--- src/rtl/spi_pkg.sv ---
// ---------------------------------------------------------------------------
// spi_pkg
// Shared definitions for the SPI slave:
//   - spi_state_e : FSM state encoding of spi_slave
//   - CMD_*       : two-bit command codes carried in rx_data[9:8]
//   - CMD_W       : width of the command field
//   - FRAME_W     : rx frame width for the default 8-bit data width
// ---------------------------------------------------------------------------
package spi_pkg;

   typedef enum logic [2:0] {
      ST_IDLE      = 3'd0,
      ST_CHK_CMD   = 3'd1,
      ST_WRITE     = 3'd2,
      ST_READ_ADD  = 3'd3,
      ST_READ_DATA = 3'd4
   } spi_state_e;

   localparam int unsigned CMD_W   = 2;
   localparam int unsigned FRAME_W = 10;

   localparam logic [1:0] CMD_WR_ADDR = 2'b00;
   localparam logic [1:0] CMD_WR_DATA = 2'b01;
   localparam logic [1:0] CMD_RD_ADDR = 2'b10;
   localparam logic [1:0] CMD_RD_DATA = 2'b11;

endpackage : spi_pkg

--- src/rtl/spi_tx_serializer.sv ---
// ---------------------------------------------------------------------------
// spi_tx_serializer
// Latches read data from the RAM once per read and shifts it out on MISO,
// MSB first, one bit per clock, starting the cycle after the latch.
// Optional build macro: SPI_SLAVE_FRAME_ERR_EN (adds pending_o).
// Ports:
//   clk, rst_n     : clock, asynchronous active-low reset
//   clr_i          : drop any read in progress, MISO back to 0
//   arm_i          : read frame complete, accept tx_valid_i
//   tx_valid_i     : tx_data_i valid
//   tx_data_i      : byte to serialise
//   miso_o         : serial output (0 when idle)
//   done_o         : high in the cycle after bit 0 was driven
//   pending_o      : read not yet finished (macro builds only)
// ---------------------------------------------------------------------------
module spi_tx_serializer #(
   parameter int unsigned DATA_WIDTH = 8
) (
   input  logic                  clk,
   input  logic                  rst_n,
   input  logic                  clr_i,
   input  logic                  arm_i,
   input  logic                  tx_valid_i,
   input  logic [DATA_WIDTH-1:0] tx_data_i,
   output logic                  miso_o,
   output logic                  done_o
`ifdef SPI_SLAVE_FRAME_ERR_EN
   ,output logic                 pending_o
`endif
);

   localparam int unsigned CW = (DATA_WIDTH > 1) ? $clog2(DATA_WIDTH) : 1;

   logic [DATA_WIDTH-1:0] latch_q, latch_d;
   logic [CW-1:0]         cnt_q, cnt_d;
   logic                  active_q, active_d;
   logic                  last_q, last_d;
   logic                  finished_q, finished_d;
   logic                  miso_q, miso_d;

   // Next-state logic: latch once per armed read, then walk the bit index down.
   always_comb begin
      latch_d    = latch_q;
      cnt_d      = cnt_q;
      active_d   = active_q;
      last_d     = last_q;
      finished_d = finished_q;
      miso_d     = miso_q;
      if (clr_i) begin
         active_d   = 1'b0;
         last_d     = 1'b0;
         finished_d = 1'b0;
         cnt_d      = {CW{1'b0}};
         miso_d     = 1'b0;
      end else if (active_q) begin
         if (last_q) begin
            // bit 0 has had its full cycle on the wire
            miso_d     = 1'b0;
            active_d   = 1'b0;
            last_d     = 1'b0;
            finished_d = 1'b1;
         end else begin
            miso_d = latch_q[cnt_q];
            if (cnt_q == {CW{1'b0}}) begin
               last_d = 1'b1;
            end else begin
               cnt_d = cnt_q - {{(CW-1){1'b0}}, 1'b1};
            end
         end
      end else if (arm_i && !finished_q && tx_valid_i) begin
         latch_d  = tx_data_i;
         active_d = 1'b1;
         cnt_d    = CW'(DATA_WIDTH - 1);
         miso_d   = 1'b0;
      end else begin
         miso_d = 1'b0;
      end
   end

   // Serializer state registers.
   always_ff @(posedge clk or negedge rst_n) begin
      if (!rst_n) begin
         latch_q    <= {DATA_WIDTH{1'b0}};
         cnt_q      <= {CW{1'b0}};
         active_q   <= 1'b0;
         last_q     <= 1'b0;
         finished_q <= 1'b0;
         miso_q     <= 1'b0;
      end else begin
         latch_q    <= latch_d;
         cnt_q      <= cnt_d;
         active_q   <= active_d;
         last_q     <= last_d;
         finished_q <= finished_d;
         miso_q     <= miso_d;
      end
   end

   assign miso_o = miso_q;
   assign done_o = active_q & last_q;
`ifdef SPI_SLAVE_FRAME_ERR_EN
   assign pending_o = ~finished_q & ~last_q;
`endif

endmodule : spi_tx_serializer

--- src/rtl/spi_slave.sv ---
// ---------------------------------------------------------------------------
// spi_slave
// SPI slave front end for a small RAM. A transaction is a command bit
// followed by a DATA_WIDTH+2 bit frame, MSB first, sampled on every rising
// clk edge while SS_n is low. Reads are two transactions: address, then data.
// Optional build macro: SPI_SLAVE_FRAME_ERR_EN (adds frame_err output).
// Ports:
//   clk       : system clock (one SPI bit per clock)
//   rst_n     : asynchronous active-low reset
//   SS_n      : slave select, active low
//   MOSI      : serial data in
//   MISO      : serial data out, 0 when not serialising
//   rx_data   : received frame, [9:8] command, [7:0] address/data
//   rx_valid  : one-cycle strobe for rx_data
//   tx_data   : read data from RAM
//   tx_valid  : tx_data valid
//   frame_err : one-cycle pulse on aborted frame/read (macro builds only)
// ---------------------------------------------------------------------------
module spi_slave
   import spi_pkg::*;
#(
   parameter int unsigned DATA_WIDTH = 8
) (
   input  logic                  clk,
   input  logic                  rst_n,
   input  logic                  SS_n,
   input  logic                  MOSI,
   output logic                  MISO,
   output logic [DATA_WIDTH+1:0] rx_data,
   output logic                  rx_valid,
   input  logic [DATA_WIDTH-1:0] tx_data,
   input  logic                  tx_valid
`ifdef SPI_SLAVE_FRAME_ERR_EN
   ,output logic                 frame_err
`endif
);

   localparam int unsigned FW  = DATA_WIDTH + CMD_W;
   localparam int unsigned BCW = $clog2(FW);

   spi_state_e       state_q, state_d;
   logic [BCW-1:0]   bit_cnt_q, bit_cnt_d;
   logic [FW-2:0]    shift_q, shift_d;
   logic [FW-1:0]    rx_data_q, rx_data_d;
   logic             rx_valid_q, rx_valid_d;
   logic             frame_done_q, frame_done_d;
   logic             rd_addr_flag_q, rd_addr_flag_d;
   logic             ra_done_s;
   logic             ser_done_s;
   logic             ser_clr_s;
`ifdef SPI_SLAVE_FRAME_ERR_EN
   logic             ser_pending_s;
   logic             frame_err_q, frame_err_d;
`endif

   // Main FSM: command decode, frame shifting, abort on SS_n high.
   always_comb begin
      state_d      = state_q;
      bit_cnt_d    = bit_cnt_q;
      shift_d      = shift_q;
      rx_data_d    = rx_data_q;
      rx_valid_d   = 1'b0;
      frame_done_d = frame_done_q;
      ra_done_s    = 1'b0;
      case (state_q)
         ST_IDLE: begin
            if (!SS_n) begin
               state_d = ST_CHK_CMD;
            end else begin
               state_d = ST_IDLE;
            end
         end
         ST_CHK_CMD: begin
            bit_cnt_d    = {BCW{1'b0}};
            frame_done_d = 1'b0;
            if (SS_n) begin
               state_d = ST_IDLE;
            end else if (!MOSI) begin
               state_d = ST_WRITE;
            end else if (rd_addr_flag_q) begin
               state_d = ST_READ_DATA;
            end else begin
               state_d = ST_READ_ADD;
            end
         end
         ST_WRITE, ST_READ_ADD, ST_READ_DATA: begin
            if (SS_n) begin
               // partial frames are dropped without a strobe
               state_d      = ST_IDLE;
               bit_cnt_d    = {BCW{1'b0}};
               frame_done_d = 1'b0;
            end else if (!frame_done_q) begin
               shift_d = {shift_q[FW-3:0], MOSI};
               if (bit_cnt_q == BCW'(FW - 1)) begin
                  rx_data_d    = {shift_q, MOSI};
                  rx_valid_d   = 1'b1;
                  bit_cnt_d    = {BCW{1'b0}};
                  frame_done_d = 1'b1;
                  ra_done_s    = (state_q == ST_READ_ADD);
               end else begin
                  bit_cnt_d = bit_cnt_q + {{(BCW-1){1'b0}}, 1'b1};
               end
            end else begin
               // frame complete: park here and ignore MOSI until deselect
               state_d = state_q;
            end
         end
         default: begin
            state_d      = ST_IDLE;
            bit_cnt_d    = {BCW{1'b0}};
            frame_done_d = 1'b0;
         end
      endcase
   end

   // Read-address flag: set by a finished address read, cleared once bit 0 of the data is out.
   always_comb begin
      rd_addr_flag_d = rd_addr_flag_q;
      if (ra_done_s) begin
         rd_addr_flag_d = 1'b1;
      end else if (ser_done_s) begin
         rd_addr_flag_d = 1'b0;
      end else begin
         rd_addr_flag_d = rd_addr_flag_q;
      end
   end

`ifdef SPI_SLAVE_FRAME_ERR_EN
   // Abort classification: mid-frame bits or an unfinished read reply.
   always_comb begin
      frame_err_d = 1'b0;
      if (SS_n && (state_q == ST_WRITE || state_q == ST_READ_ADD || state_q == ST_READ_DATA)) begin
         if (!frame_done_q) begin
            frame_err_d = (bit_cnt_q != {BCW{1'b0}});
         end else if (state_q == ST_READ_DATA) begin
            frame_err_d = ser_pending_s;
         end else begin
            frame_err_d = 1'b0;
         end
      end else begin
         frame_err_d = 1'b0;
      end
   end

   // Abort pulse register.
   always_ff @(posedge clk or negedge rst_n) begin
      if (!rst_n) begin
         frame_err_q <= 1'b0;
      end else begin
         frame_err_q <= frame_err_d;
      end
   end

   assign frame_err = frame_err_q;
`endif

   // FSM and receive-path registers.
   always_ff @(posedge clk or negedge rst_n) begin
      if (!rst_n) begin
         state_q        <= ST_IDLE;
         bit_cnt_q      <= {BCW{1'b0}};
         shift_q        <= {(FW-1){1'b0}};
         rx_data_q      <= {FW{1'b0}};
         rx_valid_q     <= 1'b0;
         frame_done_q   <= 1'b0;
         rd_addr_flag_q <= 1'b0;
      end else begin
         state_q        <= state_d;
         bit_cnt_q      <= bit_cnt_d;
         shift_q        <= shift_d;
         rx_data_q      <= rx_data_d;
         rx_valid_q     <= rx_valid_d;
         frame_done_q   <= frame_done_d;
         rd_addr_flag_q <= rd_addr_flag_d;
      end
   end

   // Leaving READ_DATA or deselecting drops any read reply in progress.
   assign ser_clr_s = SS_n | (state_q != ST_READ_DATA);

   spi_tx_serializer #(
      .DATA_WIDTH (DATA_WIDTH)
   ) u_tx_ser (
      .clk        (clk),
      .rst_n      (rst_n),
      .clr_i      (ser_clr_s),
      .arm_i      (frame_done_q),
      .tx_valid_i (tx_valid),
      .tx_data_i  (tx_data),
      .miso_o     (MISO),
      .done_o     (ser_done_s)
`ifdef SPI_SLAVE_FRAME_ERR_EN
      ,.pending_o (ser_pending_s)
`endif
   );

   assign rx_data  = rx_data_q;
   assign rx_valid = rx_valid_q;

endmodule : spi_slave

--- config.mk ---
export PLATFORM = ihp-sg13g2
export DESIGN_NAME = spi_slave
export DESIGN_NICKNAME = d
export VERILOG_FILES = /design/src/rtl/spi_pkg.sv /design/src/rtl/spi_tx_serializer.sv /design/src/rtl/spi_slave.sv
export SDC_FILE = /design/constraint.sdc
export NUM_CORES = 1
export LEC_CHECK = 0
export BUFFER_PORTS_ARGS = -buffer_cell sg13g2_buf_1
export CORE_MARGIN = 24
export CORE_UTILIZATION = 57
export DETAILED_ROUTE_END_ITERATION = 8
export HOLD_SLACK_MARGIN = 0.15
export PLACE_DENSITY = 0.81
export SETUP_SLACK_MARGIN = 0.3
export SYNTH_ARGS = -nofsm -noshare
export SYNTH_HDL_FRONTEND = slang
export SYNTH_HIERARCHICAL = 1
export SYNTH_SLANG_ARGS = --single-unit
--- constraint.sdc ---
create_clock -name clk -period 1.3 [get_ports clk]
set_input_delay 0.13 -clock clk [delete_from_list [all_inputs] [get_ports clk]]
set_output_delay 0.13 -clock clk [all_outputs]
set_load 0.02 [all_outputs]
After elaboration in Yosys (flattened, before gate mapping)
Cells that the tools add are included.
{ "op_classes": {"n_div": 0, "magnitude_cmp": 1, "muxes": 44, "n_reduce_logical": 16, "shift": 0, "n_bitwise": 7, "eq_ne": 10, "add_sub_neg": 2, "n_mul": 0} }
{ "op_table": {"columns": ["op", "count"], "rows": [
  ["$mux W1", 28],
  ["$mux W3", 9],
  ["$mux W4", 3],
  ["$ne A3 B3 Y1 const B", 4],
  ["$pmux W3 S3", 1],
  ["$reduce_and A3 Y1", 3],
  ["$pmux W4 S2", 1],
  ["$eq A3 B2 Y1 const B", 2],
  ["$logic_not A3 Y1", 2],
  ["$reduce_bool A2 Y1", 3],
  ["$not A1 Y1", 5],
  ["$add A4 B1 Y4 const B", 1],
  ["$eq A4 B4 Y1 const B", 1],
  ["$lt A3 B4 Y1 const B", 1],
  ["$reduce_and A2 Y1", 2],
  ["$reduce_and A4 Y1", 1],
  ["$bmux W1 S3", 1],
  ["$eq A3 B1 Y1 const B", 1],
  ["$eq A3 B3 Y1 const B", 1],
  ["$reduce_bool A3 Y1", 1],
  ["$reduce_or A3 Y1", 1],
  ["$sub A3 B1 Y3 const B", 1],
  ["$logic_and A1 B1 Y1", 2],
  ["$ne A2 B2 Y1 const B", 1],
  ["4 further kinds", 4]
]} }
{ "totals": {"romBits": 0, "inputBits": 13, "ramBits": 0, "wordCells": 93, "mem_count": 0, "ff_bits": 44, "out_inout_bits": 12, "latch_bits": 0} }

Longest topological paths before layout
Gate-level depths: netlist (run 1).
{ "depth": {"word_depth": 6, "depth_mapped": 7, "mapped_depth_nobuf": 5} }

Hierarchy
Netlist (run 1), hierarchy kept.
{ "modules_own_cells": {"columns": ["module", "seq_area_each_um2", "instances", "area_each_um2", "cells_per_inst"], "rows": [
  ["spi_slave", 1420.7, 1, 2396.7, 115],
  ["spi_tx_serializer", 734.8, 1, 1304.6, 60]
]} }

Worst setup path before layout (run 1)
No wires, ideal clock.
{ "synth_path": {"path_type": "register -> register", "from": "reg state_q[0]", "to": "reg rx_data_q[0], in the netlist rx_data[0]", "slack_ps": 209, "path_stages_with_launch": 7, "t_arrival_ps": 972, "period_less_slack_ps": 1091, "path_buffers": 2, "setup_time_ps": 119, "required_time_ps": 1181, "path_cell_list": "dfrbpq_1 > nor2_2 > a21o_1 > buf_4 > nand4_1 > buf_4 > mux2_1"} }
{ "synth_between": {"elab_chain_len": 3, "elab_cells_between_ends": 5, "cone_classes": "eq/ne (3); reduce/logical (2)"} }
{ "synth_lines": {"columns": ["item", "line", "rtl"], "rows": [
  ["from (decl)", "spi_slave.sv:41", "spi_state_e state_q, state_d;"],
  ["from (signal assigned)", "spi_slave.sv:168", "state_q <= state_d;"],
  ["$eq A3 B2 Y1 / $eq A3 B3 Y1 (equally long branches)", "spi_slave.sv:65", "case (state_q)"],
  ["$reduce_or A3 Y1 (*)", "spi_slave.sv:65", null],
  ["$reduce_and A4 Y1 (no line) (*)", null, null],
  ["to (signal assigned)", "spi_slave.sv:163", "rx_data_q <= {FW{1'b0}};"],
  ["to (signal assigned)", "spi_slave.sv:171", "rx_data_q <= rx_data_d;"],
  ["to (decl)", "spi_slave.sv:44", "logic [FW-1:0] rx_data_q, rx_data_d;"]
]} }
Every way passes the cells marked *; elsewhere a longest branch is shown, timed or not.
A chain may end at the register's enable or synchronous reset.

Final worst setup path (run 1)
{ "layout_path": {"from": "reg bit_cnt_q[1]", "to": "reg rx_data_q[5], in the netlist rx_data[5]"} }
{ "layout_between": {"elab_chain_len": 2} }
{ "layout_lines": {"columns": ["item", "line", "rtl"], "rows": [
  ["from (decl)", "spi_slave.sv:42", "logic [BCW-1:0] bit_cnt_q, bit_cnt_d;"],
  ["from (signal assigned)", "spi_slave.sv:161", "bit_cnt_q <= {BCW{1'b0}};"],
  ["from (signal assigned)", "spi_slave.sv:169", "bit_cnt_q <= bit_cnt_d;"],
  ["$eq A4 B4 Y1", "spi_slave.sv:94", "if (bit_cnt_q == BCW'(FW - 1)) begin"],
  ["$reduce_and A4 Y1 (no line)", null, null]
]} }
Every way passes these cells.

==> results of run 1 <==
[cell type report]
type                       instances  share of cell area (%)
sequential                        44                   50.51
multi-input combinational        118                   33.09
timing repair buffer              57                   11.92
clock buffer                       9                   3.043
inverter                           7                  0.9298
clock inverter                     4                  0.5072
[cell usage in the layout, fill, tap and decap left out, types with 2 or more instances in the layout]
cell type	Yosys	layout
a21o_1	4	3
a21oi_1	9	9
a221oi_1	2	2
a22oi_1	2	2
and2_1	3	3
and3_1	3	2
buf_1	1	46
buf_4	2	10
dfrbpq_1	44	37
dfrbpq_2	0	7
dlygate4sd3_1	0	8
inv_1	7	10
mux2_1	29	29
nand2_1	7	7
nand2b_1	9	9
nand3_1	7	7
nand4_1	6	6
nor2_1	7	6
nor2_2	1	2
nor2b_1	5	5
nor2b_2	3	3
nor3_1	2	2
o21ai_1	10	10
or2_1	4	4
[metrics by stage]
| step | setup WS (ns) | area (um2) |
|---|---|---|
| floorplan | 0.2589 | 3730 |
| global placement | 0.1652 | 3877 |
| detailed placement | 0.1299 | 3877 |
| CTS | 0.3027 | 4258 |
| global route | 0.2682 | 4293 |
| finish | 0.3081 | 4293 |
[worst register-to-register path: cells and delay by family (launching register included)]
kind	cells	stage delay [ns]
flops	1	0.21
mux	1	0.14
simple gates	3	0.38
buf+inv	1	0.15
[path summary, 6_finish.rpt]
| check | from | end | slack [ns] |
|---|---|---|---|
| min in group asynchronous | rst_n | state_q[0] | 0.20 |
| max in group asynchronous | rst_n | rx_valid | 0.76 |
| min reg2reg | rx_data[2] | rx_data[2] | 0.32 |
| max | bit_cnt_q[1] | rx_data[5] | 0.31 |
| max reg2reg | bit_cnt_q[1] | rx_data[5] | 0.31 |
| min | SS_n | state_q[1] | 0.16 |
[report_power, final]
part,switching (uW),internal [uW]
registers,55.7,1990
clock network,287,263
logic,122,140
total,464,2390
[repair_timing]
item,CTS,global route
pin swaps,4,3
setup buffers,9,4
setup endpoints to repair,26,20
gates resized for setup,10,3
hold endpoints to repair,8,0
hold buffers,8,0
[layer usage]
layer | global-route usage [%] | vias to the layer above
Metal4 | 0.1146 | 0
Metal1 | - | 779
Metal2 | 13.01 | 629
Metal3 | 7.270 | 37
Metal5 | 0 | -
[state kept, by name (all words and copies together) (netlist names)]
name / count
bit_cnt_q: 4
frame_done_q: 1
rd_addr_flag_q: 1
rx_data: 10
rx_valid: 1
shift_q: 9
state_q: 3
u_tx_ser/active_q: 1
u_tx_ser/cnt_q: 3
u_tx_ser/finished_q: 1
u_tx_ser/last_q: 1
u_tx_ser/latch_q: 8
u_tx_ser/miso_o: 1
[kinds of logic after synthesis]
| kind of cell | Yosys count |
|---|---|
| and+or+nand+nor | 60 |
| xor gates and xnor gates | 1 |
| AOI/OAI and AO/OA | 27 |
| buffers and inverters | 13 |
| muxes | 30 |
| DFF | 44 |
==> run_results.csv, run 1 <==
group,metric,value,unit
sta,maxSlewHeadroom,91.53,%
floorplanning,die_area,0.01653,mm2
logic_synthesis,synth_most_common_cell,"dfrbpq_1",
layout,n_antenna_cell,0,
sta,finalHoldViolCount,0,
logic_synthesis,ys.flop_type,"dfrbpq_1",
logic_synthesis,synth_comb_area_leader,"multiplexers",
logic_synthesis,yosysWarnings,4,
floorplanning,nWellTaps,0,
hold_path,hold_class,"input pin to flop",
pwr,peakVddDrop,3999,uV
logic_synthesis,ys_ff_latch,44,
setup_path,worstPathMaxFanout,8,
cts,cts.sinks,44,
detailed_routing,routed_wl,5842,um
sta,rsz0062_at_grt,"yes",
detailed_routing,routed-wl-metal4,136,um
logic_synthesis,synth_nets,188,
sta,slew_violations,0,
layout,drive_above_1_share,11.30,%
sta,tns,0,ns
layout,postLayoutCoreUtil,70.84,%
logic_synthesis,synth.area.top_cells,"dfrbpq_1 58%, mux2_1 14%, o21ai_1 2.5%, a21oi_1 2.2%, nand2b_1 2.2%",
setup_path,critPathArrivalTime,1.10,ns
place,numPortBuffers,24,
place,routabilityCongestion,0.4883,
detailed_routing,firstDrtPassIters,4,
setup_path,crit_family,"simple AND/OR/NAND/NOR gates",
detailed_routing,routed_via_density,6.046,
detailed_routing,vias,1445,
global_route,grt_max_degree,9,
setup_path,crit_type,"flop to flop",
global_route,gr-total-overflow,0,
sta,max_freq,1.008,GHz
detailed_routing,drtIter0Drc,83,
setup_path,crit_required,1.41,ns
cts,root_buffer,"buf_4",
pwr,finalPower,2859,uW
layout,finalNonFillerCells,239,
floorplanning,pin_count,25,
pwr,power_density,665.9,mW/mm2
sta,min_period_over_period,76.30,%
floorplanning,row_count,20,
global_route,grt_pass1_wl,8791,um
logic_synthesis,synth_top_area_share,58.24,%
sta,fin_skew,0.004260,ns
detailed_routing,avgRoutedWirePerCell,24.44,um
detailed_routing,routed-wl-metal3,2450,um
logic_synthesis,yosysTopAreaCell,"dfrbpq_1",
pwr,p_leak,0.1379,uW
layout,nets,250,
setup_path,reg2regPathDepth,5,
cts,htreeDepth,3,
floorplanning,die_h,128.6,um
logic_synthesis,syn_inst,175,
logic_synthesis,synth_area,0.003701,mm2
sta,setup_viol,0,
cts,cts.clk_slew.worst_paths,0.05,ns
setup_path,critPathLaunchType,"flop",
logic_synthesis,avgSynthCellArea,21.15,um2
layout,area_delta_synth_final,15.98,%
layout,multi_input_area,0.001421,mm2
setup_path,worstSetupEndpointType,"flop",
global_route,antenna_found_initial,0,
logic_synthesis,synthXorXnorAreaFrac,0.3922,%
logic_synthesis,synth.top_cells.by_count,"44 x dfrbpq_1, 29 x mux2_1, 10 x o21ai_1, 9 x a21oi_1, 9 x nand2b_1",
sta,min_period,0.9919,ns
cts,insertion_delay,0.23,ns
logic_synthesis,synth_cell_type_count,29,
sta,drv_fanout,0,
setup_path,path_cells,"nand2b_1 -> nor2_2 -> nand4_1 -> buf_4 -> mux2_1",
detailed_routing,top_layer,"Metal4",
detailed_routing,ant_nets,0,
place,dp.cells,205,
global_route,grt_pass1_vias,1462,
setup_path,cp_num_cells,5,
floorplanning,die_w,128.6,um
run_status,run_status,"completed",
logic_synthesis,synthMuxAreaShare,15.25,%
setup_path,crit_buf_inv,1,
sta,hold_ws,0.1592,ns
run,cap_violations,0,
logic_synthesis,synth-compound-area-share,7.400,%
layout,seq_area,0.002168,mm2
setup_path,slowest_stage,"dfrbpq_2",
setup_path,cpPeakStageDelay,0.21,ns
floorplanning,core-area,0.006060,mm2
floorplanning,start_util,61.08,%
cts,cts_tree,"done",
hold_path,hold_depth,3,
cts,cts.path.max_buffers,2,
detailed_routing,drc_errors,0,
sta,worst_pin_slew,0.2123,ns
logic_synthesis,synth_seq_area_share,58.24,%
global_route,grt_util_all_layers,4.924,%
cts,numCtsBuffers,9,
layout,nFillCells,260,
detailed_routing,wl_metal2,3255,um
place,hpwl,4202,um
logic_synthesis,synth_simple_gate_area_share,15.20,%
Note: power is estimated with default switching activity, not from simulation.
==> inputs of run 2 (changes only) <==
CORE_UTILIZATION = 51   (was 57)
PLACE_DENSITY = 0.76   (was 0.81)
clock period = 0.9 ns   (was 1.3 ns; I/O delays follow)
==> run 2 against run 1 <==
  * The run now ends with setup timing unresolved
  * Combinational power grew 83%
  * Routed wire length up 30%
  * Non-clock buffer count is 26 higher
  * Register-to-register slack got worse by 0.44 ns
  * Global-route usage increased by 0.92 points
  * Flip-flop and latch count unchanged
  * Worst hold slack improved by 0.0039 ns
  * Largest cell class unchanged
  * Largest power group unchanged
==> run_results.csv, run 2 (synthesis gave the netlist of run 1 again) <==
group,metric,value,unit
sta,setup_viol,32,
setup_path,worstSetupEndpointType,"flop",
floorplanning,die_h,133.2,um
sta,finalHoldViolCount,0,
cts,numCtsBuffers,9,
detailed_routing,drtIter0Drc,164,
setup_path,worstPathMaxFanout,4,
pwr,power.share.clock,20.6,%
layout,layout_common_cells,"46 x buf_1, 29 x mux2_1, 25 x dfrbpq_1, 21 x buf_8, 19 x dfrbpq_2",
detailed_routing,firstDrtPassIters,4,
global_route,grt_pass1_wl,11350,um
global_route,grt_max_degree,9,
layout,layout_commonest_cell,"buf_1",
run_status,run_status,"complete, but fails checks",
floorplanning,pin_count,25,
pwr,p_sw,773.2,uW
sta,min_period,1.032,ns
cts,cts.sinks,44,
detailed_routing,routed-wl-metal4,289,um
cts,postCtsHoldBufs,9,
pwr,power_density,878.1,mW/mm2
layout,nFillCells,273,
detailed_routing,drc_errors,0,
cts,htreeDepth,3,
place,numPortBuffers,24,
setup_path,critPathLaunchType,"flop",
global_route,metal4_usage,0.1300,%
pwr,p_leak,0.1591,uW
sta,fin_skew,0.008784,ns
place,routabilityCongestion,0.4977,
place,hpwl,4620,um
sta,max_freq,0.9690,GHz
setup_path,crit_required,1.01,ns
sta,min_period_over_period,114.7,%
cts,cts.path.max_buffers,2,
global_route,busiest_layer,"Metal2",
cts,root_buffer,"buf_4",
global_route,gr-total-overflow,0,
pwr,p_comb_share,11.0,%
sta,tns,-3.018,ns
layout,seq_area,0.002190,mm2
layout,final_cell_area,0.004939,mm2
global_route,grtUsagemetal3,8.067,%
sta,slew_violations,0,
floorplanning,row_count,21,
run,cap_violations,0,
layout,multi_input_area,0.001477,mm2
floorplanning,die_area,0.01774,mm2
setup_path,critPathArrivalTime,1.14,ns
sta,maxSlewHeadroom,90.89,%
floorplanning,start_util,54.88,%
floorplanning,die_w,133.2,um
global_route,grt_pass1_vias,1679,
detailed_routing,routed_wl,7595,um
layout,drive_above_1_share,29.10,%
detailed_routing,routed_via_density,6.276,
setup_path,crit_type,"flop to flop",
layout,area_delta_synth_final,33.43,%
hold_path,hold_class,"input pin to flop",
cts,insertion_delay,0.23,ns
layout,largest_reg_flops,10,
sta,postLayoutSetupSlackWorst,-0.1320,ns
cts,cts_tree,"done",
layout,nets,276,
pwr,p_seq_share,68.4,%
pwr,p_int,3564,uW
detailed_routing,avgRoutedWirePerCell,28.34,um
pwr,finalPower,4337,uW
global_route,antenna_found_initial,0,
layout,postLayoutCoreUtil,73.23,%
global_route,grt_util_all_layers,5.844,%
detailed_routing,routed-wl-metal3,2933,um
detailed_routing,ant_nets,0,
global_route,use_metal2,16.14,%
place,placed_cell_area,0.004111,mm2
sta,worst_pin_slew,0.2284,ns
sta,drv_fanout,0,
run_status,violations,"setup timing",
cts,cts.clk_slew.worst_paths,0.05,ns
detailed_routing,wl_metal2,4372,um
pwr,switching_share,17.83,%
floorplanning,nWellTaps,0,
detailed_routing,vias,1682,
pwr,peakVddDrop,5633,uV
sta,rsz0062_at_grt,"yes",
layout,n_antenna_cell,0,
floorplanning,core-area,0.006744,mm2
-- run 2: cell types whose count changed in the layout (fill, tap and decap cells not counted), sizes merged --
| cell | before | now |
|---|---|---|
| buf | 58 | 86 |
| dlygate4sd3 | 8 | 9 |
-- run 2: worst max-delay path, cell delays in order, from the launching register on --
cell	delay, ns
dfrbpq_2	0.20
nor2_2	0.08
a21o_1	0.14
nand4_1	0.17
buf_2	0.16
mux2_1	0.16
-- run 2: metal layers --
layer | vias to the layer above | part of all wire (%)
Metal4 | 0 | 3.8
Metal3 | 60 | 39
Metal1 | 838 | -
Metal2 | 784 | 58
Metal5 | - | 0
-- run 2: cell type report --
class / instances / area share, %
Timing Repair Buffer: 83 / 21.38
Inverter: 7 / 0.8450
Sequential cell: 44 / 44.34
Clock inverter: 4 / 0.4409
Multi-Input combinational cell: 118 / 29.90
Clock buffer: 12 / 3.086
-- run 2: stage by stage --
stage                     setup WS [ns]  hold WS [ns]  cells
after floorplan                 -0.1396        0.1870    175
after CTS                      -0.09999        0.1459    262
after global routing            -0.2024        0.1403    268
after detailed placement        -0.1091        0.2809    221
final                           -0.1320        0.1631    268
after global placement         -0.02902        0.2810    221
-- run 2: repair_timing --
| action | CTS | global route |
|---|---|---|
| cloned | 0 | 0 |
| setup buffers | 16 | 6 |
| hold endpoints to repair | 10 | 2 |
| pin swaps | 7 | 5 |
| gates resized for setup | 51 | 13 |
| endpoints found under the setup margin | 56 | 56 |
-- run 2: power by group through the flow --
stage                     Combinational [uW]  Sequential, uW  Clock [uW]
after detailed placement                 373            2990           0
after global routing                     520            2980        1000
after floorplan                          237            2990           0
final                                    478            2960         895
after global placement                   354            2980           0
after CTS                                441            2960         884
-- run 2: worst paths after layout --
check / end / cells past startpoint / startpoint / slack (ns)
worst min register to register: u_tx_ser/latch_q[3] / 1 / u_tx_ser/latch_q[3] / 0.33
worst min-delay path: state_q[2] / 4 / MOSI / 0.16
worst max-delay path: rx_data[8] / 5 / state_q[0] / -0.13
min in group asynchronous: state_q[0] / 1 / rst_n / 0.22
worst max register to register: rx_data[8] / 5 / state_q[0] / -0.13
max in group asynchronous: rx_valid / 3 / rst_n / 0.43
==> inputs of run 3 (changes only) <==
ABC_CLOCK_PERIOD_IN_PS = 1030   (was not set)
CORE_UTILIZATION = 57   (was 51)
PLACE_DENSITY = 0.81   (was 0.76)
clock period = 1.03 ns   (was 0.9 ns; I/O delays follow)
==> run 3 against run 2 <==
  * The run now ends clean
  * Clock skew about the same
  * Cell count decreased by 3.4%
  * Die area decreased by 6.8%
  * Non-clock buffer count decreased by 9
  * Critical endpoint is now bit_cnt_q[3]
==> run_results.csv, run 3 (synthesis gave the netlist of run 1 again) <==
group,metric,value,unit
run_status,run_status,"completed",
floorplanning,core-area,0.006060,mm2
global_route,antenna_found_initial,0,
pwr,peakVddDrop,8204,uV
detailed_routing,firstDrtPassIters,4,
layout,multi_input_area,0.001479,mm2
place,numPortBuffers,24,
pwr,p_comb_share,10.9,%
pwr,p_seq_share,69.0,%
pwr,power.share.clock,20.1,%
detailed_routing,drc_errors,0,
layout,nFillCells,222,
pwr,p_int,3097,uW
layout,finalNonFillerCells,259,
pwr,switching_share,17.31,%
setup_path,rrSetupSlack,0.03,ns
setup_path,crit_required,1.12,ns
place,hpwl,4393,um
detailed_routing,routed_via_density,6.382,
run,cap_violations,0,
setup_path,worstSetupEndpointType,"flop",
sta,min_period,0.9978,ns
sta,rsz0062_at_grt,"yes",
setup_path,r2r_end,"bit_cnt_q[3]",
sta,fin_skew,0.009148,ns
detailed_routing,routed-wl-metal4,502,um
place,routabilityCongestion,0.4491,
layout,drive_above_1_share,21.24,%
floorplanning,die_h,128.6,um
sta,drv_fanout,0,
floorplanning,start_util,61.08,%
setup_path,reg2regPathDepth,7,
sta,worst_pin_slew,0.2234,ns
cts,root_buffer,"buf_4",
setup_path,slowest_stage,"dfrbpq_2",
layout,largest_reg_flops,10,
setup_path,cpPeakStageDelay,0.20,ns
setup_path,critPathLaunchType,"flop",
sta,finalHoldViolCount,0,
layout,n_antenna_cell,0,
place,dp.cells,219,
cts,postCtsHoldBufs,8,
setup_path,worstPathMaxFanout,6,
sta,tns,0,ns
detailed_routing,wl_metal2,3384,um
detailed_routing,ant_nets,0,
global_route,gr-total-overflow,0,
pwr,p_sw,648.2,uW
cts,cts.path.max_buffers,2,
cts,htreeDepth,3,
setup_path,crit_type,"flop to flop",
floorplanning,row_count,20,
setup_path,path_cells,"nor2_2 -> a21o_1 -> buf_1 -> buf_2 -> buf_8 -> nand3_1 -> o21ai_1",
layout,seq_area,0.002166,mm2
detailed_routing,routed-wl-metal3,2742,um
pwr,p_leak,0.1274,uW
detailed_routing,routed_wl,6629,um
layout,nets,267,
layout,area_delta_synth_final,25.00,%
detailed_routing,avgRoutedWirePerCell,25.59,um
sta,slew_violations,0,
setup_path,critPathArrivalTime,1.09,ns
floorplanning,die_area,0.01653,mm2
global_route,grt_pass1_vias,1580,
cts,cts_tree,"done",
sta,setup_viol,0,
detailed_routing,vias,1653,
detailed_routing,drtIter0Drc,108,
global_route,grt_max_degree,9,
sta,max_freq,1.002,GHz
cts,cts.clk_slew.worst_paths,0.05,ns
cts,numCtsBuffers,9,
sta,min_period_over_period,96.87,%
hold_path,hp-start,"SS_n",
global_route,grt_util_all_layers,5.543,%
cts,cts.sinks,44,
hold_path,hold_end,"state_q[1]",
layout,layout_common_cells,"50 x buf_1, 38 x dfrbpq_1, 29 x mux2_1, 11 x buf_2, 10 x o21ai_1",
sta,hold_ws,0.1240,ns
global_route,grt_pass1_wl,10100,um
hold_path,hold_class,"input pin to flop",
floorplanning,pin_count,25,
floorplanning,nWellTaps,0,
floorplanning,die_w,128.6,um
sta,maxSlewHeadroom,91.09,%
setup_path,r2r_start,"state_q[1]",
layout,layout_commonest_cell,"buf_1",
pwr,power_density,809.4,mW/mm2
cts,insertion_delay,0.22,ns
hold_path,hold_depth,3,
==> run 3: cell types whose count changed in the layout (fill, tap and decap cells not counted), moves of 2 or more <==
cell | previous run | this run
buf_2 | 8 | 11
buf_1 | 46 | 50
dfrbpq_2 | 19 | 6
and3_2 | 0 | 2
and3_1 | 3 | 1
buf_8 | 21 | 8
dfrbpq_1 | 25 | 38
buf_4 | 11 | 9
==> run 3: per-layer routing <==
layer	GRT usage, %	vias to the layer above	share of wire (%)
Metal1	-	822	-
Metal2	15.13	748	51
Metal3	7.909	83	41
Metal4	0	0	7.6
Metal5	0	-	0
==> run 3: final cells by class <==
class                      instances  share of cell area, %
multi-input combinational        118                  31.96
sequential                        44                  46.82
inverter                           7                  1.020
clock buffer                      12                  3.294
clock inverter                     4                 0.4706
timing repair buffer              74                  16.43
==> run 3: critical path, delay by kind of cell (launching register included) <==
| kind | cells | cell delay [ns] |
|---|---|---|
| compound gates | 2 | 0.26 |
| buf+inv | 3 | 0.24 |
| flops | 1 | 0.20 |
| simple gates | 2 | 0.16 |
==> run 3: metrics by stage <==
stage	setup slack (ns)	total power, uW	util (%)	cell area (um2)
after global routing	-0.03931	3876	76.35	4627
after global placement	-0.001435	2903	66.26	4015
final	0.03221	3745	76.35	4627
after CTS	0.07145	3705	74.79	4532
after floorplan	-0.01141	2814	-	3732
after detailed placement	-0.01924	2927	66.26	4015
==> run 3: timing repair <==
action / CTS / global route
cloned: 0 / 0
setup buffers: 12 / 4
endpoints found under the hold margin: 10 / 2
setup endpoints to repair: 43 / 43
gates resized for setup: 25 / 16
pin swaps: 5 / 6
==> run 3: power by group through the flow <==
stage	sequential, uW	combinational (uW)	clock (uW)
floorplan	2610	206	0
global placement	2610	295	0
detailed placement	2620	311	0
CTS	2580	358	765
global route	2600	442	837
finish	2580	409	751
==> run 3: how the worst max path moves through the flow <==
stage               slack, ns                   to  startpoint
floorplan               -0.01  u_tx_ser/latch_q[4]  state_q[0]
global placement       -0.001           rx_data[9]  state_q[1]
detailed placement      -0.02           rx_data[7]  state_q[1]
CTS                      0.07  u_tx_ser/latch_q[6]  state_q[1]
global route            -0.04  u_tx_ser/latch_q[2]  state_q[1]
finish                   0.03         bit_cnt_q[3]  state_q[1]
